==> src/rtl/alu_scheduler_if.sv <==
// Requester handshakes, ALU-side wiring and status of the shared ALU scheduler.
// The slave modport is the scheduler; the master modport is the surrounding core.
interface alu_scheduler_if;
  logic        req0, fwe0, gnt0, done0;
  logic [2:0]  op0;
  logic [15:0] a0, b0;
  logic        req1, fwe1, gnt1, done1;
  logic [2:0]  op1;
  logic [15:0] a1, b1;
  logic [2:0]  alu_operation;
  logic [15:0] alu_operand1, alu_operand2, alu_result;
  logic        alu_carry;
  logic        flags_ld;
  logic [2:0]  flags_ld_val;
  logic [15:0] result;
  logic [2:0]  flags;
  logic        busy;

  modport slave (
    input  req0, op0, a0, b0, fwe0, req1, op1, a1, b1, fwe1,
    input  alu_result, alu_carry, flags_ld, flags_ld_val,
    output gnt0, done0, gnt1, done1,
    output alu_operation, alu_operand1, alu_operand2,
    output result, flags, busy
  );

  modport master (
    output req0, op0, a0, b0, fwe0, req1, op1, a1, b1, fwe1,
    output alu_result, alu_carry, flags_ld, flags_ld_val,
    input  gnt0, done0, gnt1, done1,
    input  alu_operation, alu_operand1, alu_operand2,
    input  result, flags, busy
  );
endinterface

==> src/rtl/alu_scheduler.sv <==
// Arbitrates the shared 16-bit ALU between execute (req0) and the SP/address unit
// (req1), sequences each operation and owns the {N,Z,C} condition codes.
//
// state | meaning
// IDLE  | no operation in flight; grant point
// EXEC  | latched op/operands drive the ALU; result/flags captured at cycle end
// DONE  | done pulses to the owner; also a grant point for back-to-back issue
module alu_scheduler #(
  parameter int MAX_WAIT = 8,
  parameter int WAIT_W   = 4
) (
  input logic          clk,
  input logic          reset_b,
  alu_scheduler_if.slave bus
);

  typedef enum logic [1:0] {
    IDLE = 2'd0,
    EXEC = 2'd1,
    DONE = 2'd2
  } state_t;

  localparam logic [WAIT_W-1:0] WAIT_MAX = WAIT_W'(MAX_WAIT);

  state_t            state, state_nxt;
  logic [WAIT_W-1:0] wait_cnt;
  logic              gnt0, gnt1, pick1;
  logic              owner, fwe_q;
  logic [2:0]        op_q;
  logic [15:0]       opa_q, opb_q;
  logic [15:0]       result_q;
  logic [2:0]        flags_q;

  // Requester 1 wins when starved or when requester 0 is absent.
  assign pick1 = bus.req1 && ((wait_cnt == WAIT_MAX) || !bus.req0);

  always_ff @(posedge clk or negedge reset_b) begin
    if (!reset_b) state <= IDLE;
    else          state <= state_nxt;
  end

  always_comb begin
    state_nxt = state;
    gnt0      = 1'b0;
    gnt1      = 1'b0;
    case (state)
      IDLE, DONE: begin
        if (bus.req0 || bus.req1) begin
          gnt1      = pick1;
          gnt0      = !pick1;
          state_nxt = EXEC;
        end else begin
          state_nxt = IDLE;
        end
      end
      EXEC:    state_nxt = DONE;
      default: state_nxt = IDLE;
    endcase
  end

  always_ff @(posedge clk or negedge reset_b) begin
    if (!reset_b) begin
      owner <= 1'b0;
      fwe_q <= 1'b0;
      op_q  <= 3'd0;
      opa_q <= 16'd0;
      opb_q <= 16'd0;
    end else if (gnt0 || gnt1) begin
      owner <= gnt1;
      fwe_q <= gnt1 ? bus.fwe1 : bus.fwe0;
      op_q  <= gnt1 ? bus.op1  : bus.op0;
      opa_q <= gnt1 ? bus.a1   : bus.a0;
      opb_q <= gnt1 ? bus.b1   : bus.b0;
    end
  end

  always_ff @(posedge clk or negedge reset_b) begin
    if (!reset_b)                  wait_cnt <= '0;
    else if (gnt1 || !bus.req1)    wait_cnt <= '0;
    else if (wait_cnt != WAIT_MAX) wait_cnt <= wait_cnt + 1'b1;
  end

  // flags_ld is applied last so a context restore beats any ALU flag update.
  always_ff @(posedge clk or negedge reset_b) begin
    if (!reset_b) begin
      result_q <= 16'd0;
      flags_q  <= 3'd0;
    end else begin
      if (state == EXEC) begin
        case (op_q)
          3'b000: begin
            result_q <= bus.alu_result;
            if (fwe_q)
              flags_q <= {bus.alu_result[15], bus.alu_result == 16'd0, bus.alu_carry};
          end
          3'b001: begin
            if (fwe_q) flags_q[0] <= 1'b1;
          end
          3'b111: begin
          end
          default: begin
            result_q <= bus.alu_result;
            if (fwe_q)
              flags_q[2:1] <= {bus.alu_result[15], bus.alu_result == 16'd0};
          end
        endcase
      end
      if (bus.flags_ld) flags_q <= bus.flags_ld_val;
    end
  end

  assign bus.gnt0          = gnt0;
  assign bus.gnt1          = gnt1;
  assign bus.done0         = (state == DONE) && !owner;
  assign bus.done1         = (state == DONE) && owner;
  assign bus.busy          = (state == EXEC);
  assign bus.alu_operation = op_q;
  assign bus.alu_operand1  = opa_q;
  assign bus.alu_operand2  = opb_q;
  assign bus.result        = result_q;
  assign bus.flags         = flags_q;

endmodule

==> src/flat_wrapper.sv <==
// flat-port wrapper written by rule: the top's interface ports become plain ports
module alu_scheduler_flat 
#(
  parameter int MAX_WAIT = 8,
  parameter int WAIT_W   = 4
)
  (clk, reset_b, bus_req0, bus_op0, bus_a0, bus_b0, bus_fwe0, bus_req1, bus_op1, bus_a1, bus_b1, bus_fwe1, bus_alu_result, bus_alu_carry, bus_flags_ld, bus_flags_ld_val, bus_gnt0, bus_done0, bus_gnt1, bus_done1, bus_alu_operation, bus_alu_operand1, bus_alu_operand2, bus_result, bus_flags, bus_busy);
  alu_scheduler_if bus_i ();
  input logic clk;
  input logic reset_b;
  input wire logic [$bits(bus_i.req0)-1:0] bus_req0;
  input wire logic [$bits(bus_i.op0)-1:0] bus_op0;
  input wire logic [$bits(bus_i.a0)-1:0] bus_a0;
  input wire logic [$bits(bus_i.b0)-1:0] bus_b0;
  input wire logic [$bits(bus_i.fwe0)-1:0] bus_fwe0;
  input wire logic [$bits(bus_i.req1)-1:0] bus_req1;
  input wire logic [$bits(bus_i.op1)-1:0] bus_op1;
  input wire logic [$bits(bus_i.a1)-1:0] bus_a1;
  input wire logic [$bits(bus_i.b1)-1:0] bus_b1;
  input wire logic [$bits(bus_i.fwe1)-1:0] bus_fwe1;
  input wire logic [$bits(bus_i.alu_result)-1:0] bus_alu_result;
  input wire logic [$bits(bus_i.alu_carry)-1:0] bus_alu_carry;
  input wire logic [$bits(bus_i.flags_ld)-1:0] bus_flags_ld;
  input wire logic [$bits(bus_i.flags_ld_val)-1:0] bus_flags_ld_val;
  output wire logic [$bits(bus_i.gnt0)-1:0] bus_gnt0;
  output wire logic [$bits(bus_i.done0)-1:0] bus_done0;
  output wire logic [$bits(bus_i.gnt1)-1:0] bus_gnt1;
  output wire logic [$bits(bus_i.done1)-1:0] bus_done1;
  output wire logic [$bits(bus_i.alu_operation)-1:0] bus_alu_operation;
  output wire logic [$bits(bus_i.alu_operand1)-1:0] bus_alu_operand1;
  output wire logic [$bits(bus_i.alu_operand2)-1:0] bus_alu_operand2;
  output wire logic [$bits(bus_i.result)-1:0] bus_result;
  output wire logic [$bits(bus_i.flags)-1:0] bus_flags;
  output wire logic [$bits(bus_i.busy)-1:0] bus_busy;
  assign bus_i.req0 = bus_req0;
  assign bus_i.op0 = bus_op0;
  assign bus_i.a0 = bus_a0;
  assign bus_i.b0 = bus_b0;
  assign bus_i.fwe0 = bus_fwe0;
  assign bus_i.req1 = bus_req1;
  assign bus_i.op1 = bus_op1;
  assign bus_i.a1 = bus_a1;
  assign bus_i.b1 = bus_b1;
  assign bus_i.fwe1 = bus_fwe1;
  assign bus_i.alu_result = bus_alu_result;
  assign bus_i.alu_carry = bus_alu_carry;
  assign bus_i.flags_ld = bus_flags_ld;
  assign bus_i.flags_ld_val = bus_flags_ld_val;
  assign bus_gnt0 = bus_i.gnt0;
  assign bus_done0 = bus_i.done0;
  assign bus_gnt1 = bus_i.gnt1;
  assign bus_done1 = bus_i.done1;
  assign bus_alu_operation = bus_i.alu_operation;
  assign bus_alu_operand1 = bus_i.alu_operand1;
  assign bus_alu_operand2 = bus_i.alu_operand2;
  assign bus_result = bus_i.result;
  assign bus_flags = bus_i.flags;
  assign bus_busy = bus_i.busy;
  alu_scheduler #(.MAX_WAIT(MAX_WAIT), .WAIT_W(WAIT_W)) u_core (.clk(clk), .reset_b(reset_b), .bus(bus_i));
endmodule
==> config.mk <==
export PLATFORM = ihp-sg13g2
export DESIGN_NAME = alu_scheduler_flat
export DESIGN_NICKNAME = d
export VERILOG_FILES = /design/src/rtl/alu_scheduler_if.sv /design/src/rtl/alu_scheduler.sv /design/src/flat_wrapper.sv
export SDC_FILE = /design/constraint.sdc
export NUM_CORES = 1
export LEC_CHECK = 0
export BUFFER_PORTS_ARGS = -buffer_cell sg13g2_buf_2
export CAP_MARGIN = 40
export CELL_PAD_IN_SITES_DETAIL_PLACEMENT = 0
export CELL_PAD_IN_SITES_GLOBAL_PLACEMENT = 1
export CORE_MARGIN = 24
export CORE_UTILIZATION = 39
export DETAILED_ROUTE_END_ITERATION = 7
export PLACE_DENSITY_LB_ADDON = 0.1
export SETUP_SLACK_MARGIN = 0.05
export SYNTH_ARGS = -nofsm -noshare
export SYNTH_HDL_FRONTEND = slang
export SYNTH_SLANG_ARGS = --single-unit
==> constraint.sdc <==
create_clock -name clk -period 2.4 [get_ports clk]
set_clock_uncertainty 0.2 [all_clocks]
set_input_delay 0.36 -clock clk [delete_from_list [all_inputs] [get_ports clk]]
set_output_delay 0.36 -clock clk [all_outputs]
set_load 0.005 [all_outputs]
==> ihp-sg13g2_excerpts/config.mk <==
# From ihp-sg13g2/config.mk (excerpt)
# The design's config.mk overrides what is set with ?=.
export DONT_USE_CELLS += \
sg13g2_lgcp_1 \
sg13g2_sighold \
sg13g2_slgcp_1 \
sg13g2_dfrbp_2
export IO_PLACER_V ?= Metal2
export IO_PLACER_H ?= Metal3
export MIN_ROUTING_LAYER    ?= Metal2
export MAX_ROUTING_LAYER    ?= Metal5
==> ihp-sg13g2_excerpts/tech.lef <==
# From ihp-sg13g2/lef/sg13g2_tech.lef (excerpt)
LAYER Metal2
  TYPE ROUTING ;
  DIRECTION VERTICAL ;
  PITCH 0.48 ;
  WIDTH 0.20 ;
END Metal2
LAYER Metal3
  TYPE ROUTING ;
  DIRECTION HORIZONTAL ;
  PITCH 0.42 ;
  WIDTH 0.20 ;
END Metal3
LAYER Metal4
  TYPE ROUTING ;
  DIRECTION VERTICAL ;
  PITCH 0.48 ;
  WIDTH 0.20 ;
END Metal4
LAYER Metal5
  TYPE ROUTING ;
  DIRECTION HORIZONTAL ;
  PITCH 0.42 ;
  WIDTH 0.20 ;
END Metal5
# From ihp-sg13g2/lef/sg13g2_stdcell.lef (excerpt)
SITE CoreSite
  CLASS CORE ;
  SIZE 0.48 BY 3.78 ;
END CoreSite
==> ihp-sg13g2_excerpts/setRC.tcl <==
# From ihp-sg13g2/setRC.tcl (excerpt)
# kohm/um and pF/um, for estimates until the routed wires are extracted.
set_layer_rc -layer Metal2 -resistance 2.53519E-03 -capacitance 1.69121E-04
set_layer_rc -layer Metal3 -resistance 1.54329E-03 -capacitance 1.82832E-04
set_layer_rc -layer Metal4 -resistance 6.31424E-04 -capacitance 1.66454E-04
set_layer_rc -layer Metal5 -resistance 6.84051E-04 -capacitance 8.57431E-05
set_wire_rc -signal -resistance 2.07259E-03 -capacitance 1.73072E-04
set_wire_rc -clock -resistance 2.48603E-03 -capacitance 1.44812E-04
==> ihp-sg13g2_excerpts/cells.lib <==
/* Parts of the Liberty data used for synthesis and timing (excerpt, values as in the source).
   Cells: for some kinds of gate, the type with the most instances after synthesis (run 1). It also
   covers part of the worst setup path after layout (run 1). Some of that path's arcs have their
   delay table, with only the index points near the path's slews and loads. Of an arc's conditions,
   only those that set its delay on the path are kept. Other cells, attributes and tables are
   omitted. */
/* ihp-sg13g2/lib/sg13g2_stdcell_typ_1p20V_25C.lib */
library (sg13g2_stdcell_typ_1p20V_25C) {
  delay_model : table_lookup;
  capacitive_load_unit (1,pf);
  leakage_power_unit : "1pW";
  time_unit : "1ns";
  voltage_unit : "1V";
  nom_temperature : 25;
  nom_voltage : 1.2;
  operating_conditions (sg13g2_stdcell_typ_1p20V_25C) {
    process : 1;
    temperature : 25;
    voltage : 1.2;
  }
  lu_table_template (TIMING_DELAY_7x7ds1) {
    variable_1 : input_net_transition;
    variable_2 : total_output_net_capacitance;
  }
  cell (sg13g2_a221oi_1) {
    area : 14.5152;
    cell_leakage_power : 157.856;
    pin (Y) {
      direction : "output";
      function : "!((A1*A2)+(B1*B2)+C1)";
      max_capacitance : 0.3;
      timing () {
        related_pin : "C1";
        timing_sense : negative_unate;
        timing_type : combinational;
        when : "(!A1 * !A2 * B1 * !B2)";
        cell_rise (TIMING_DELAY_7x7ds1) {
          index_1 ("0.0186, 0.0966");
          index_2 ("0.001, 0.0234");
          values ( \
            "0.0608354, 0.227885", \
            "0.0892334, 0.26018" \
          );
        }
      }
    }
    pin (A1) {
      direction : "input";
      capacitance : 0.00296655;
    }
    pin (A2) {
      direction : "input";
      capacitance : 0.00300247;
    }
    pin (B1) {
      direction : "input";
      capacitance : 0.00292453;
    }
    pin (B2) {
      direction : "input";
      capacitance : 0.00302059;
    }
    pin (C1) {
      direction : "input";
      capacitance : 0.0028559;
    }
  }
  cell (sg13g2_buf_1) {
    area : 7.2576;
    pin (X) {
      direction : "output";
      function : "A";
      max_capacitance : 0.3;
      timing () {
        related_pin : "A";
        timing_sense : positive_unate;
        timing_type : combinational;
        cell_rise (TIMING_DELAY_7x7ds1) {
          index_1 ("0.0186, 0.0966, 0.174, 0.3294, 0.6408");
          index_2 ("0.0234, 0.039");
          values ( \
            "0.115315, 0.158891", \
            "0.149228, 0.192875", \
            "0.170779, 0.214343", \
            "0.202704, 0.246186", \
            "0.249008, 0.292117" \
          );
        }
        cell_fall (TIMING_DELAY_7x7ds1) {
          index_1 ("0.0186, 0.0966");
          index_2 ("0.0234, 0.039, 0.0648");
          values ( \
            "0.107891, 0.142774, 0.200168", \
            "0.142136, 0.177085, 0.234525" \
          );
        }
      }
    }
    pin (A) {
      direction : "input";
      capacitance : 0.00226339;
    }
  }
  cell (sg13g2_dfrbpq_1) {
    area : 48.9888;
    cell_leakage_power : 510.516;
    pin (Q) {
      direction : "output";
      function : "IQ";
      max_capacitance : 0.3;
      timing () {
        related_pin : "CLK";
        timing_sense : non_unate;
        timing_type : rising_edge;
        cell_fall (TIMING_DELAY_7x7ds1) {
          index_1 ("0.0186, 0.0966");
          index_2 ("0.001, 0.0234");
          values ( \
            "0.154285, 0.209118", \
            "0.191894, 0.246853" \
          );
        }
      }
    }
    pin (CLK) {
      direction : "input";
      capacitance : 0.00276968;
    }
    pin (D) {
      direction : "input";
      capacitance : 0.00141962;
    }
    pin (RESET_B) {
      direction : "input";
      capacitance : 0.00508666;
    }
    ff (IQ,IQN) {
      clear : "RESET_B'";
      clocked_on : "CLK";
      next_state : "D";
    }
  }
  cell (sg13g2_dlygate4sd3_1) {
    area : 16.3296;
    pin (X) {
      direction : "output";
      function : "A";
      max_capacitance : 0.3;
      timing () {
        related_pin : "A";
        timing_sense : positive_unate;
        timing_type : combinational;
        cell_rise (TIMING_DELAY_7x7ds1) {
          index_1 ("0.0966, 0.174");
          index_2 ("0.001, 0.0234");
          values ( \
            "0.385669, 0.463611", \
            "0.415674, 0.493533" \
          );
        }
      }
    }
    pin (A) {
      direction : "input";
      capacitance : 0.00150175;
    }
  }
  cell (sg13g2_inv_1) {
    area : 5.4432;
    cell_leakage_power : 63.0032;
    pin (Y) {
      direction : "output";
      function : "!(A)";
      max_capacitance : 0.3;
    }
    pin (A) {
      direction : "input";
      capacitance : 0.00286745;
    }
  }
  cell (sg13g2_nor2_1) {
    area : 7.2576;
    cell_leakage_power : 82.9235;
    pin (Y) {
      direction : "output";
      function : "!(A+B)";
      max_capacitance : 0.3;
      timing () {
        related_pin : "A";
        timing_sense : negative_unate;
        timing_type : combinational;
        cell_rise (TIMING_DELAY_7x7ds1) {
          index_1 ("0.0966, 0.174");
          index_2 ("0.001, 0.0234, 0.039, 0.0648");
          values ( \
            "0.0656106, 0.20404, 0.294121, 0.442904", \
            "0.078468, 0.231196, 0.322426, 0.471306" \
          );
        }
      }
    }
    pin (A) {
      direction : "input";
      capacitance : 0.00304068;
    }
    pin (B) {
      direction : "input";
      capacitance : 0.00291906;
    }
  }
}
* Use of the excerpt's cells after synthesis (run 1) *
cells by type
  library cell      count  area of all instances (um^2)
  inv_1             77     419.1
  dfrbpq_1          62     3037.3
  nor2_1            42     304.8
  a221oi_1          37     537.1
  buf_1             2      14.5
  other types (20)  65     972.5
  total             285    5285.3

* Slew, load and delay along the final worst setup path (run 1) *
Extracted parasitics: loads include the wires, and delays are computed at the effective capacitance, not at the whole load.

start of the path
  path kind = reg2reg
  clock arrival at the launching flip-flop = 0.3283 ns

arc by arc
  library cell   arc     edge in and out  input wire delay (ns)  input transition (ns)  fanout  load (pF)  cell delay (ns)
  dfrbpq_1       CLK->Q  rise->fall       0.0000                 0.0307                 3       0.0141     0.1922
  buf_1          A->X    fall->fall       0.0001                 0.0515                 7       0.0339     0.1456
  nor2_1         A->Y    fall->rise       0.0004                 0.1106                 8       0.0380     0.2930
  buf_1          A->X    rise->rise       0.0007                 0.3222                 8       0.0367     0.2379
  buf_1          A->X    rise->rise       0.0010                 0.1563                 8       0.0376     0.2053
  nor2_1         B->Y    rise->fall       0.0006                 0.1592                 1       0.0031     0.0612
  a221oi_1       C1->Y   fall->rise       0.0000                 0.0418                 1       0.0056     0.1042
  dlygate4sd3_1  A->X    rise->rise       0.0001                 0.1395                 1       0.0039     0.4122

at the end point
  arrival = 1.9829 ns
  data required time = 2.4127 ns
  setup slack = 0.4298 ns

==> results of run 1 <==
## layer usage
| metal | vias up | global-route usage | part of all wire |
|---|---|---|---|
| Metal1 | 1501 | - | - |
| Metal4 | 0 | 0 | 0.0094 |
| Metal3 | 29 | 0.126 | 0.49 |
| Metal2 | 1222 | 0.161 | 0.51 |
| Metal5 | - | 0 | 0 |
## kinds of logic after synthesis
kind of cell	share of synthesized area
XOR/XNOR	0.0110
AND/OR/NAND/NOR	0.104
multiplexers	0.0687
AO/OA/AOI/OAI	0.110
buffers and inverters	0.132
flip-flops	0.575
## layout by cell type (no fill, tap or decap), drive strengths merged
cell type	count
and2	2
nand2	2
mux2	20
buf	200
nor3	7
inv	79
xnor2	2
a221oi	37
nor4	4
xor2	2
a21oi	2
dfrbpq	62
nor2b	3
dlygate4sd3	69
o21ai	2
nor2	43
and4	1
nand2b	1
nand3	2
nand3b	1
## registers in the layout, summed over array words and instances, names as in the netlist
| register | cells |
|---|---|
| u_core.bus.alu_operand2 | 16 |
| u_core.bus.alu_operation | 3 |
| u_core.state | 2 |
| u_core.fwe_q | 1 |
| u_core.bus.alu_operand1 | 16 |
| u_core.bus.result | 16 |
| u_core.bus.flags | 3 |
| u_core.wait_cnt | 4 |
| u_core.owner | 1 |
## final cells by class
cell class,instances,area (um^2)
fillers,691,5020
inverters,77,419
clock buffers,17,392
repair buffers,252,2740
multi-input cells,131,1550
flip-flops and latches,62,3040
clock inverters,2,10.9
## metrics by stage
step / total power, uW / instance area (um^2)
after global routing: 3410 / 8150
after global placement: 2350 / 6620
after floorplan: 2040 / 5290
final: 3250 / 8150
after CTS: 3260 / 7900
after detailed placement: 2350 / 6620
## power by group through the flow
stage	Sequential (uW)	Clock, uW	Combinational, uW
finish	1790	783	676
global route	1820	849	748
CTS	1800	803	661
detailed placement	1810	0	545
global placement	1800	0	546
floorplan	1800	0	241
## critical path, cell delays in order, from the launching register on
cell           delay [ns]
dfrbpq_1             0.19
buf_1                0.15
nor2_1               0.29
buf_1                0.24
buf_1                0.21
nor2_1               0.06
a221oi_1             0.10
dlygate4sd3_1        0.41
## how the worst max path moves through the flow
stage,slack [ns],depth (start not counted),end
floorplan,1.14,5,bus_gnt0
global placement,0.77,7,u_core.bus.alu_operand2[10]
detailed placement,0.69,7,u_core.bus.alu_operand2[7]
CTS,0.44,7,u_core.bus.alu_operand2[7]
global route,0.24,7,u_core.bus.alu_operand2[13]
finish,0.43,7,u_core.bus.alu_operand2[12]
==> impl_results.md, run 1 <==
- Share of cells above drive strength 1: 0.329
- First-pass GRT wire length: 20700 um
- Drt wl/cell: 26.4 um
- Largest cells by area after synthesis: dfrbpq_1 57%, a221oi_1 10%, inv_1 7.9%, mux2_1 6.9%, nor2_1 5.8%
- Crit path from: u_core.state[0]
- Hold Path Class: input port to flip-flop
- Grt ovf: 0
- Area share of the largest cell type after synthesis: 0.575
- Clock Latency Late Sink: 0.33 ns
- Mapped Cells: 285
- Syn avg cell area: 18.5 um^2
- Crit end category: flip-flop
- Placed Instances: 453
- # IOs: 156
- # setup viols final: 0
- GRT Overall Usage: 0.0709
- Yosys cell types: 25
- Post_cts resized: 0
- Post-CTS Repair Setup Buffers: 0
- Switching share of power: 0.188
- Min Clock Period, post-route: 1.97 ns
- Avg Vias per Cell: 5.09
- Part of the power in combinational logic: 0.208
- WP data arrival: 1.98 ns
- Final hold violations: 0
- Non-Filler Instances: 541
- Initial Util: 0.401
- Die Y: 164 um
- Most common cell in the netlist: inv_1
- WL Metal4: 134 um
- WP data required: 2.41 ns
- Fmax: 0.508 GHz
- Synth Cell Area: 5290 um^2
- Fin. max-slew vios: 0
- GP Congestion: 0.576
- Final Hold Slack: 0.0138 ns
- Count of buffers from port buffering: 155
- Tap Cells: 0
- Switching power total: 611 uW
- Hold path start: bus_a1[0]
- RSZ-0062 raised after global routing: false
- Depth of the CTS H-tree: 4
- Worst-Margin Slew: 0.322 ns
- Failing checks: fanout limit
- Synth area leader: dfrbpq_1
- PD cells: 399 nW/um^2
- Top FF cell, synth: dfrbpq_1
- CTS root buf: buf_4
- Post-Syn Nets: 382
- Antenna violations before repair: 0
- Synth Register Bits: 62
- Post-DP HPWL: 11100 um
- Cell depth of the worst hold path: 3
- Register area share after synthesis: 0.575
- Die Width: 164 um
- Vias in the first global route: 3085
- Max-fanout violation count: 1
- Antenna fix cells: 0
- Fin util: 0.619
- Metal3 routed WL: 6920 um
- Max Buffers Root-to-Sink: 2
- CTS sink count: 62
- R2R cell count: 7
- R2R setup slack: 0.43 ns
- Crit path launch type: flip-flop
- Setup ws final: 0.430 ns
- CTS Buf Count: 17
- Status: finished, violations left
- Wl on Metal2: 7200 um
- Slew margin rel.: 0.871
- Int Pwr: 2640 uW
- Post-CTS Hold Fix Bufs: 54
- Vias: 2752
- Antenna viol nets, final: 0
- Hold worst-path end: u_core.bus.alu_operand1[0]
- Die area: 27000 um^2
- Static Leak: 0.381 uW
- Synth-to-Final Area Change: 54.2%
- Critical-path maximum fanout: 8
- Residual DRC: 0
- Pre-CTS WS: 0.686 ns
- Syn. warnings: 1
- FF-to-FF End: u_core.bus.alu_operand2[12]
- Initial DRC Count: 104
- Router iterations before antenna repair: 4
- FF-to-FF Start: u_core.state[0]
- Synth cell count leaders: 77 x inv_1, 62 x dfrbpq_1, 42 x nor2_1
- Clock transition at the registers of the reported paths: 0.03 ns
- Max-cap viol count: 0
- Row Count: 30
- Clk pwr share: 0.241
- Pin count of the biggest net entering global routing: 17
- Final WL: 14300 um
- Final net count: 638
- Peak VDD IR: 4030 uV
- Critical path class: flip-flop to flip-flop
- Tcrit/Tclk final: 0.821
- Sequential share of power: 0.551
- Core Box Area: 13200 um^2
- TNS Setup: 0 ns
- CTS tree: built
Power figures use the tool's default switching activity.
==> inputs of run 2 (changes only) <==
- CORE_UTILIZATION: 39 -> 33
- clock period: 2.4 -> 1.75 ns (I/O delays scaled with it)
==> impl_results.md, run 2 (synthesized netlist as in run 1, its figures left out) <==
- GRT Overall Usage: 0.0700 (was 0.0709)
- RSZ-0062 raised after global routing: true (was false)
- Max incr delay on CP: 0.36 ns (was 0.41 ns)
- Max-fanout violation count: 1 (unchanged)
- Crit path cell chain: dlygate4sd3_1 > buf_2 > nor4_1 > and4_1 > mux2_1 > mux2_1 > dlygate4sd3_1 (was buf_1 > nor2_1 > buf_1 > buf_1 > nor2_1 > a221oi_1 > dlygate4sd3_1)
- CTS tree: built (unchanged)
- Peak VDD IR: 7430 uV (was 4030 uV)
- Critical-path maximum fanout: 2 (was 8)
- Most frequent cells in the layout: 166 x buf_2, 96 x dlygate4sd3_1, 79 x inv_1, 62 x dfrbpq_1, 41 x nor2_1 (was 156 x buf_2, 79 x inv_1, 69 x dlygate4sd3_1, 62 x dfrbpq_1, 42 x nor2_1)
- Grt ovf: 0 (unchanged)
- R2R setup slack: 0.13 ns (was 0.43 ns)
- Max Buffers Root-to-Sink: 2 (unchanged)
- Slew margin rel.: 0.904 (was 0.871)
- FF-to-FF Start: u_core.wait_cnt[3] (was u_core.state[0])
- Core Box Area: 15300 um^2 (was 13200 um^2)
- PD cells: 514 nW/um^2 (was 399 nW/um^2)
- Crit end category: flip-flop (unchanged)
- Final net count: 666 (was 638)
- Hold path start: bus_req0 (was bus_a1[0])
- Synth-to-Final Area Change: 63.6% (was 54.2%)
- Count of buffers from port buffering: 155 (unchanged)
- Final hold violations: 0 (unchanged)
- Cell depth of the worst hold path: 4 (was 3)
- Router iterations before antenna repair: 4 (unchanged)
- Depth of the CTS H-tree: 4 (unchanged)
- Non-Filler Instances: 569 (was 541)
- Max-cap viol count: 0 (unchanged)
- Vias in the first global route: 3315 (was 3085)
- Drt wl/cell: 27.5 um (was 26.4 um)
- Antenna viol nets, final: 0 (unchanged)
- # IOs: 156 (unchanged)
- Hold worst-path end: u_core.owner (was u_core.bus.alu_operand1[0])
- CTS Buf Count: 17 (unchanged)
- Die Y: 175 um (was 164 um)
- Post-DP HPWL: 11800 um (was 11100 um)
- Static Leak: 0.489 uW (was 0.381 uW)
- TNS Setup: 0 ns (unchanged)
- Pin count of the biggest net entering global routing: 17 (unchanged)
- Placed Instances: 454 (was 453)
- WP data required: 1.76 ns (was 2.41 ns)
- Post-CTS Repair Setup Buffers: 0 (unchanged)
- Residual DRC: 0 (unchanged)
- Final WL: 15700 um (was 14300 um)
- Crit path from: bus_alu_result[3] (was u_core.state[0])
- Post-route design area: 8650 um^2 (was 8150 um^2)
- Fin. max-slew vios: 0 (unchanged)
- Fmax: 0.616 GHz
- R2R cell count: 7 (unchanged)
- First-pass GRT wire length: 23500 um (was 20700 um)
- Avg Vias per Cell: 5.07 (was 5.09)
- Clock transition at the registers of the reported paths: 0.03 ns (about the same)
- FF-to-FF End: u_core.bus.alu_operation[2] (was u_core.bus.alu_operand2[12])
- Min Clock Period, post-route: 1.62 ns
- WP data arrival: 1.63 ns (was 1.98 ns)
- Antenna violations before repair: 0 (unchanged)
- Critical path class: input port to flip-flop (was flip-flop to flip-flop)
- Clock Latency Late Sink: 0.33 ns (about the same)
- Vias: 2883 (was 2752)
- Crit path launch type: input port (was flip-flop)
- Initial DRC Count: 129 (was 104)
- Commonest non-fill, non-tap cell in the layout: buf_2 (unchanged)
- Initial Util: 0.346 (was 0.401)
- CP max stage cell: dlygate4sd3_1 (unchanged)
- Tcrit/Tclk final: 0.927
- Tap Cells: 0 (unchanged)
- Antenna fix cells: 0 (unchanged)
- # setup viols final: 0 (unchanged)
- Hold Path Class: input port to flip-flop (unchanged)
- Fill cells: 830 (was 691)
- Die area: 30500 um^2 (was 27000 um^2)
- Status: finished, violations left (unchanged)
- Dpl cell area: 6640 um^2 (was 6620 um^2)
- GP Congestion: 0.590 (was 0.576)
- Worst-Margin Slew: 0.241 ns (was 0.322 ns)
- Failing checks: fanout limit (unchanged)
- CTS root buf: buf_4 (unchanged)
- Die Width: 175 um (was 164 um)
- Row Count: 32 (was 30)
- Share of cells above drive strength 1: 0.339 (was 0.329)
- CTS sink count: 62 (unchanged)
run 2: how the worst max path moves through the flow:
stage	end	slack [ns]	depth (start not counted)
floorplan	u_core.bus.result[10]	0.65	6
global placement	u_core.bus.alu_operand2[4]	0.34	6
detailed placement	u_core.bus.alu_operand1[8]	0.31	6
CTS	u_core.bus.alu_operation[2]	0.06	7
global route	bus_gnt1	0.02	5
finish	u_core.bus.flags[1]	0.13	7
run 2: cell type report:
cell class                 count  area [um^2]  area share
clock buffer                  17          392      0.0453
clock inverter                 2         10.9     0.00126
multi-input combinational    131         1580       0.183
timing repair buffer         280         3210       0.371
inverter                      77          419      0.0485
sequential                    62         3040       0.351
run 2: power by group:
group          switching [uW]  internal [uW]
sequential                120           2340
combinational             342            561
clock                     390            690
run 2: timing repair:
action	4_1_cts	5_1_grt
endpoints found under the setup margin	0	6
endpoints found under the hold margin	63	0
resized for setup	0	7
hold buffers	96	0
run 2: critical path: cells and delay by family:
family	cells	cell delay (ns)
buffers and inverters	3	0.80
multiplexers	2	0.20
AND/OR/NAND/NOR	2	0.37
run 2: metrics by stage:
stage / total power, uW / worst slack [ns] / hold WS, ns / util
2_1_floorplan: 2800 / 0.646 / 0.0589 / -
3_3_place_gp: 3240 / 0.343 / 0.0887 / 0.435
3_5_place_dp: 3230 / 0.312 / 0.0866 / 0.435
4_1_cts: 4490 / 0.0559 / 0.0121 / 0.564
5_1_grt: 4660 / 0.0191 / 0.0317 / 0.566
6_report: 4450 / 0.127 / 0.0311 / 0.566
run 2: layer usage:
metal / up-vias / wire (um) / track usage
Metal4: 0 / 73 / 0
Metal2: 1313 / 8070 / 0.164
Metal1: 1552 / - / -
Metal3: 18 / 7520 / 0.120
Metal5: - / 0 / 0
==> inputs of run 3 (changes only) <==
- CORE_UTILIZATION: 33 -> 36
- clock period: 1.75 -> 1.85 ns (I/O delays scaled with it)
==> impl_results.md, run 3 (synthesized netlist as in run 1, its figures left out) <==
- PD cells: 493 nW/um^2 (was 514 nW/um^2)
- Final WL: 15300 um (was 15700 um)
- Fmax: 0.586 GHz
- CTS Buf Count: 17 (unchanged)
- Crit path cell chain: dlygate4sd3_1 > buf_2 > nor4_1 > and4_1 > mux2_1 > mux2_1 > dlygate4sd3_1 (unchanged)
- Die Width: 169 um (was 175 um)
- Fill cells: 735 (was 830)
- Non-Filler Instances: 577 (was 569)
- Failing checks: fanout limit (unchanged)
- GP Congestion: 0.569 (was 0.590)
- # setup viols final: 0 (unchanged)
- Pin count of the biggest net entering global routing: 17 (unchanged)
- Metal3 routed WL: 7060 um (was 7520 um)
- CP max stage cell: dlygate4sd3_1 (unchanged)
- Worst-Margin Slew: 0.230 ns (was 0.241 ns)
- Max incr delay on CP: 0.37 ns (was 0.36 ns)
- RSZ-0062 raised after global routing: false (was true)
- Dpl cell area: 6670 um^2 (was 6640 um^2)
- Residual DRC: 0 (unchanged)
- Peak VDD IR: 4930 uV (was 7430 uV)
- Hold Path Class: input port to flip-flop (unchanged)
- Final hold violations: 0 (unchanged)
- Depth of the CTS H-tree: 4 (unchanged)
- Fin util: 0.612 (was 0.566)
- R2R setup slack: 0.17 ns (was 0.13 ns)
- Initial DRC Count: 87 (was 129)
- Grt ovf: 0 (unchanged)
- Design Power: 4270 uW (was 4450 uW)
- Commonest non-fill, non-tap cell in the layout: buf_2 (unchanged)
- Antenna fix cells: 0 (unchanged)
- Die Y: 169 um (was 175 um)
- Share of cells above drive strength 1: 0.321 (was 0.339)
- Vias in the first global route: 3257 (was 3315)
- Die area: 28600 um^2 (was 30500 um^2)
- Router iterations before antenna repair: 4 (unchanged)
- WP data arrival: 1.72 ns (was 1.63 ns)
- Vias: 2858 (was 2883)
- Final net count: 674 (was 666)
- Fin. max-slew vios: 0 (unchanged)
- Drt wl/cell: 26.4 um (was 27.5 um)
- Avg Vias per Cell: 4.95 (was 5.07)
- Min Clock Period, post-route: 1.71 ns
- Wl on Metal2: 8060 um (was 8070 um)
- Post-DP HPWL: 11400 um (was 11800 um)
- Initial Util: 0.373 (was 0.346)
- # IOs: 156 (unchanged)
- WP data required: 1.86 ns (was 1.76 ns)
- First-pass GRT wire length: 22900 um (was 23500 um)
- CTS root buf: buf_4 (unchanged)
- Max Buffers Root-to-Sink: 2 (unchanged)
- Clock transition at the registers of the reported paths: 0.03 ns (about the same)
- Tap Cells: 0 (unchanged)
- Clock Latency Late Sink: 0.33 ns (about the same)
- Static Leak: 0.421 uW (was 0.489 uW)
- Crit path launch type: input port (unchanged)
- Max-cap viol count: 0 (unchanged)
- Critical-path maximum fanout: 2 (unchanged)
- Critical path class: input port to flip-flop (unchanged)
- Core Box Area: 14200 um^2 (was 15300 um^2)
- Synth-to-Final Area Change: 64.0% (was 63.6%)
- Slew margin rel.: 0.908 (was 0.904)
- Crit end category: flip-flop (unchanged)
- Antenna violations before repair: 0 (unchanged)
- Most frequent cells in the layout: 162 x buf_2, 96 x dlygate4sd3_1, 79 x inv_1, 62 x dfrbpq_1, 41 x nor2_1 (was 166 x buf_2, 96 x dlygate4sd3_1, 79 x inv_1, 62 x dfrbpq_1, 41 x nor2_1)
- Post-route design area: 8670 um^2 (was 8650 um^2)
- Status: finished, violations left (unchanged)
- Count of buffers from port buffering: 155 (unchanged)
- GRT Overall Usage: 0.0729 (was 0.0700)
- Max-fanout violation count: 1 (unchanged)
- Antenna viol nets, final: 0 (unchanged)
- CTS sink count: 62 (unchanged)
- WL Metal4: 142 um (was 73 um)
- Row Count: 31 (was 32)
- Placed Instances: 459 (was 454)
- Tcrit/Tclk final: 0.923
- TNS Setup: 0 ns (unchanged)
- CTS tree: built (unchanged)
## run 3: cell count changes in the layout (fill, tap and decap cells not counted)
| cell | before | now |
|---|---|---|
| and2_2 | 1 | 0 |
| buf_4 | 2 | 1 |
| nor4_1 | 2 | 4 |
| nor4_2 | 2 | 0 |
| buf_2 | 166 | 162 |
| and2_1 | 1 | 2 |
| buf_1 | 17 | 30 |
## run 3: area by class of cell
| cell class | instances | area (um^2) | share of cell area |
|---|---|---|---|
| Multi-Input combinational cell | 131 | 1550 | 0.179 |
| Timing Repair Buffer | 288 | 3260 | 0.375 |
| Sequential cell | 62 | 3040 | 0.350 |
| Inverter | 77 | 419 | 0.0483 |
| Clock buffer | 17 | 392 | 0.0452 |
| Clock inverter | 2 | 10.9 | 0.00126 |
## run 3: worst paths after layout
path | from | to | depth (start not counted)
min in group asynchronous | reset_b | u_core.bus.alu_operand1[7] | 2
hold reg to reg | u_core.state[1] | u_core.state[1] | 1
max in group asynchronous | reset_b | u_core.bus.alu_operand1[11] | 4
hold / removal | bus_req0 | u_core.owner | 4
setup reg to reg | u_core.wait_cnt[3] | u_core.bus.alu_operand1[6] | 7
setup / recovery | bus_alu_result[14] | u_core.bus.flags[1] | 7
## run 3: critical path, delay by kind of cell
| kind | cells | cell delay, ns |
|---|---|---|
| buf+inv | 3 | 0.81 |
| mux | 2 | 0.19 |
| simple gates | 2 | 0.43 |
## run 3: through the flow
step / setup slack (ns) / hold slack, ns
after detailed placement: 0.344 / 0.0780
after CTS: 0.0978 / 0.0253
final: 0.143 / 0.0405
after global placement: 0.381 / 0.0701
after global routing: 0.0629 / 0.0617
after floorplan: 0.738 / 0.0589
## run 3: repair_timing
action | 4_1_cts | 5_1_grt
endpoints found under the hold margin | 60 | 0
setup endpoints to repair | 0 | 11
setup buffers | 0 | 3
hold buffers | 96 | 0
gates resized for setup | 0 | 3
## run 3: metal layers
layer,vias up,part of all wire,global-route usage
Metal1,1567,-,-
Metal2,1273,0.53,0.173
Metal3,18,0.46,0.122
Metal4,0,0.0093,0.00188
Metal5,-,0,0
## run 3: where the power goes
group / total (uW) / internal [uW] / switching [uW]
Sequential: 2330 / 2220 / 116
Clock: 1030 / 653 / 373
Combinational: 912 / 586 / 326
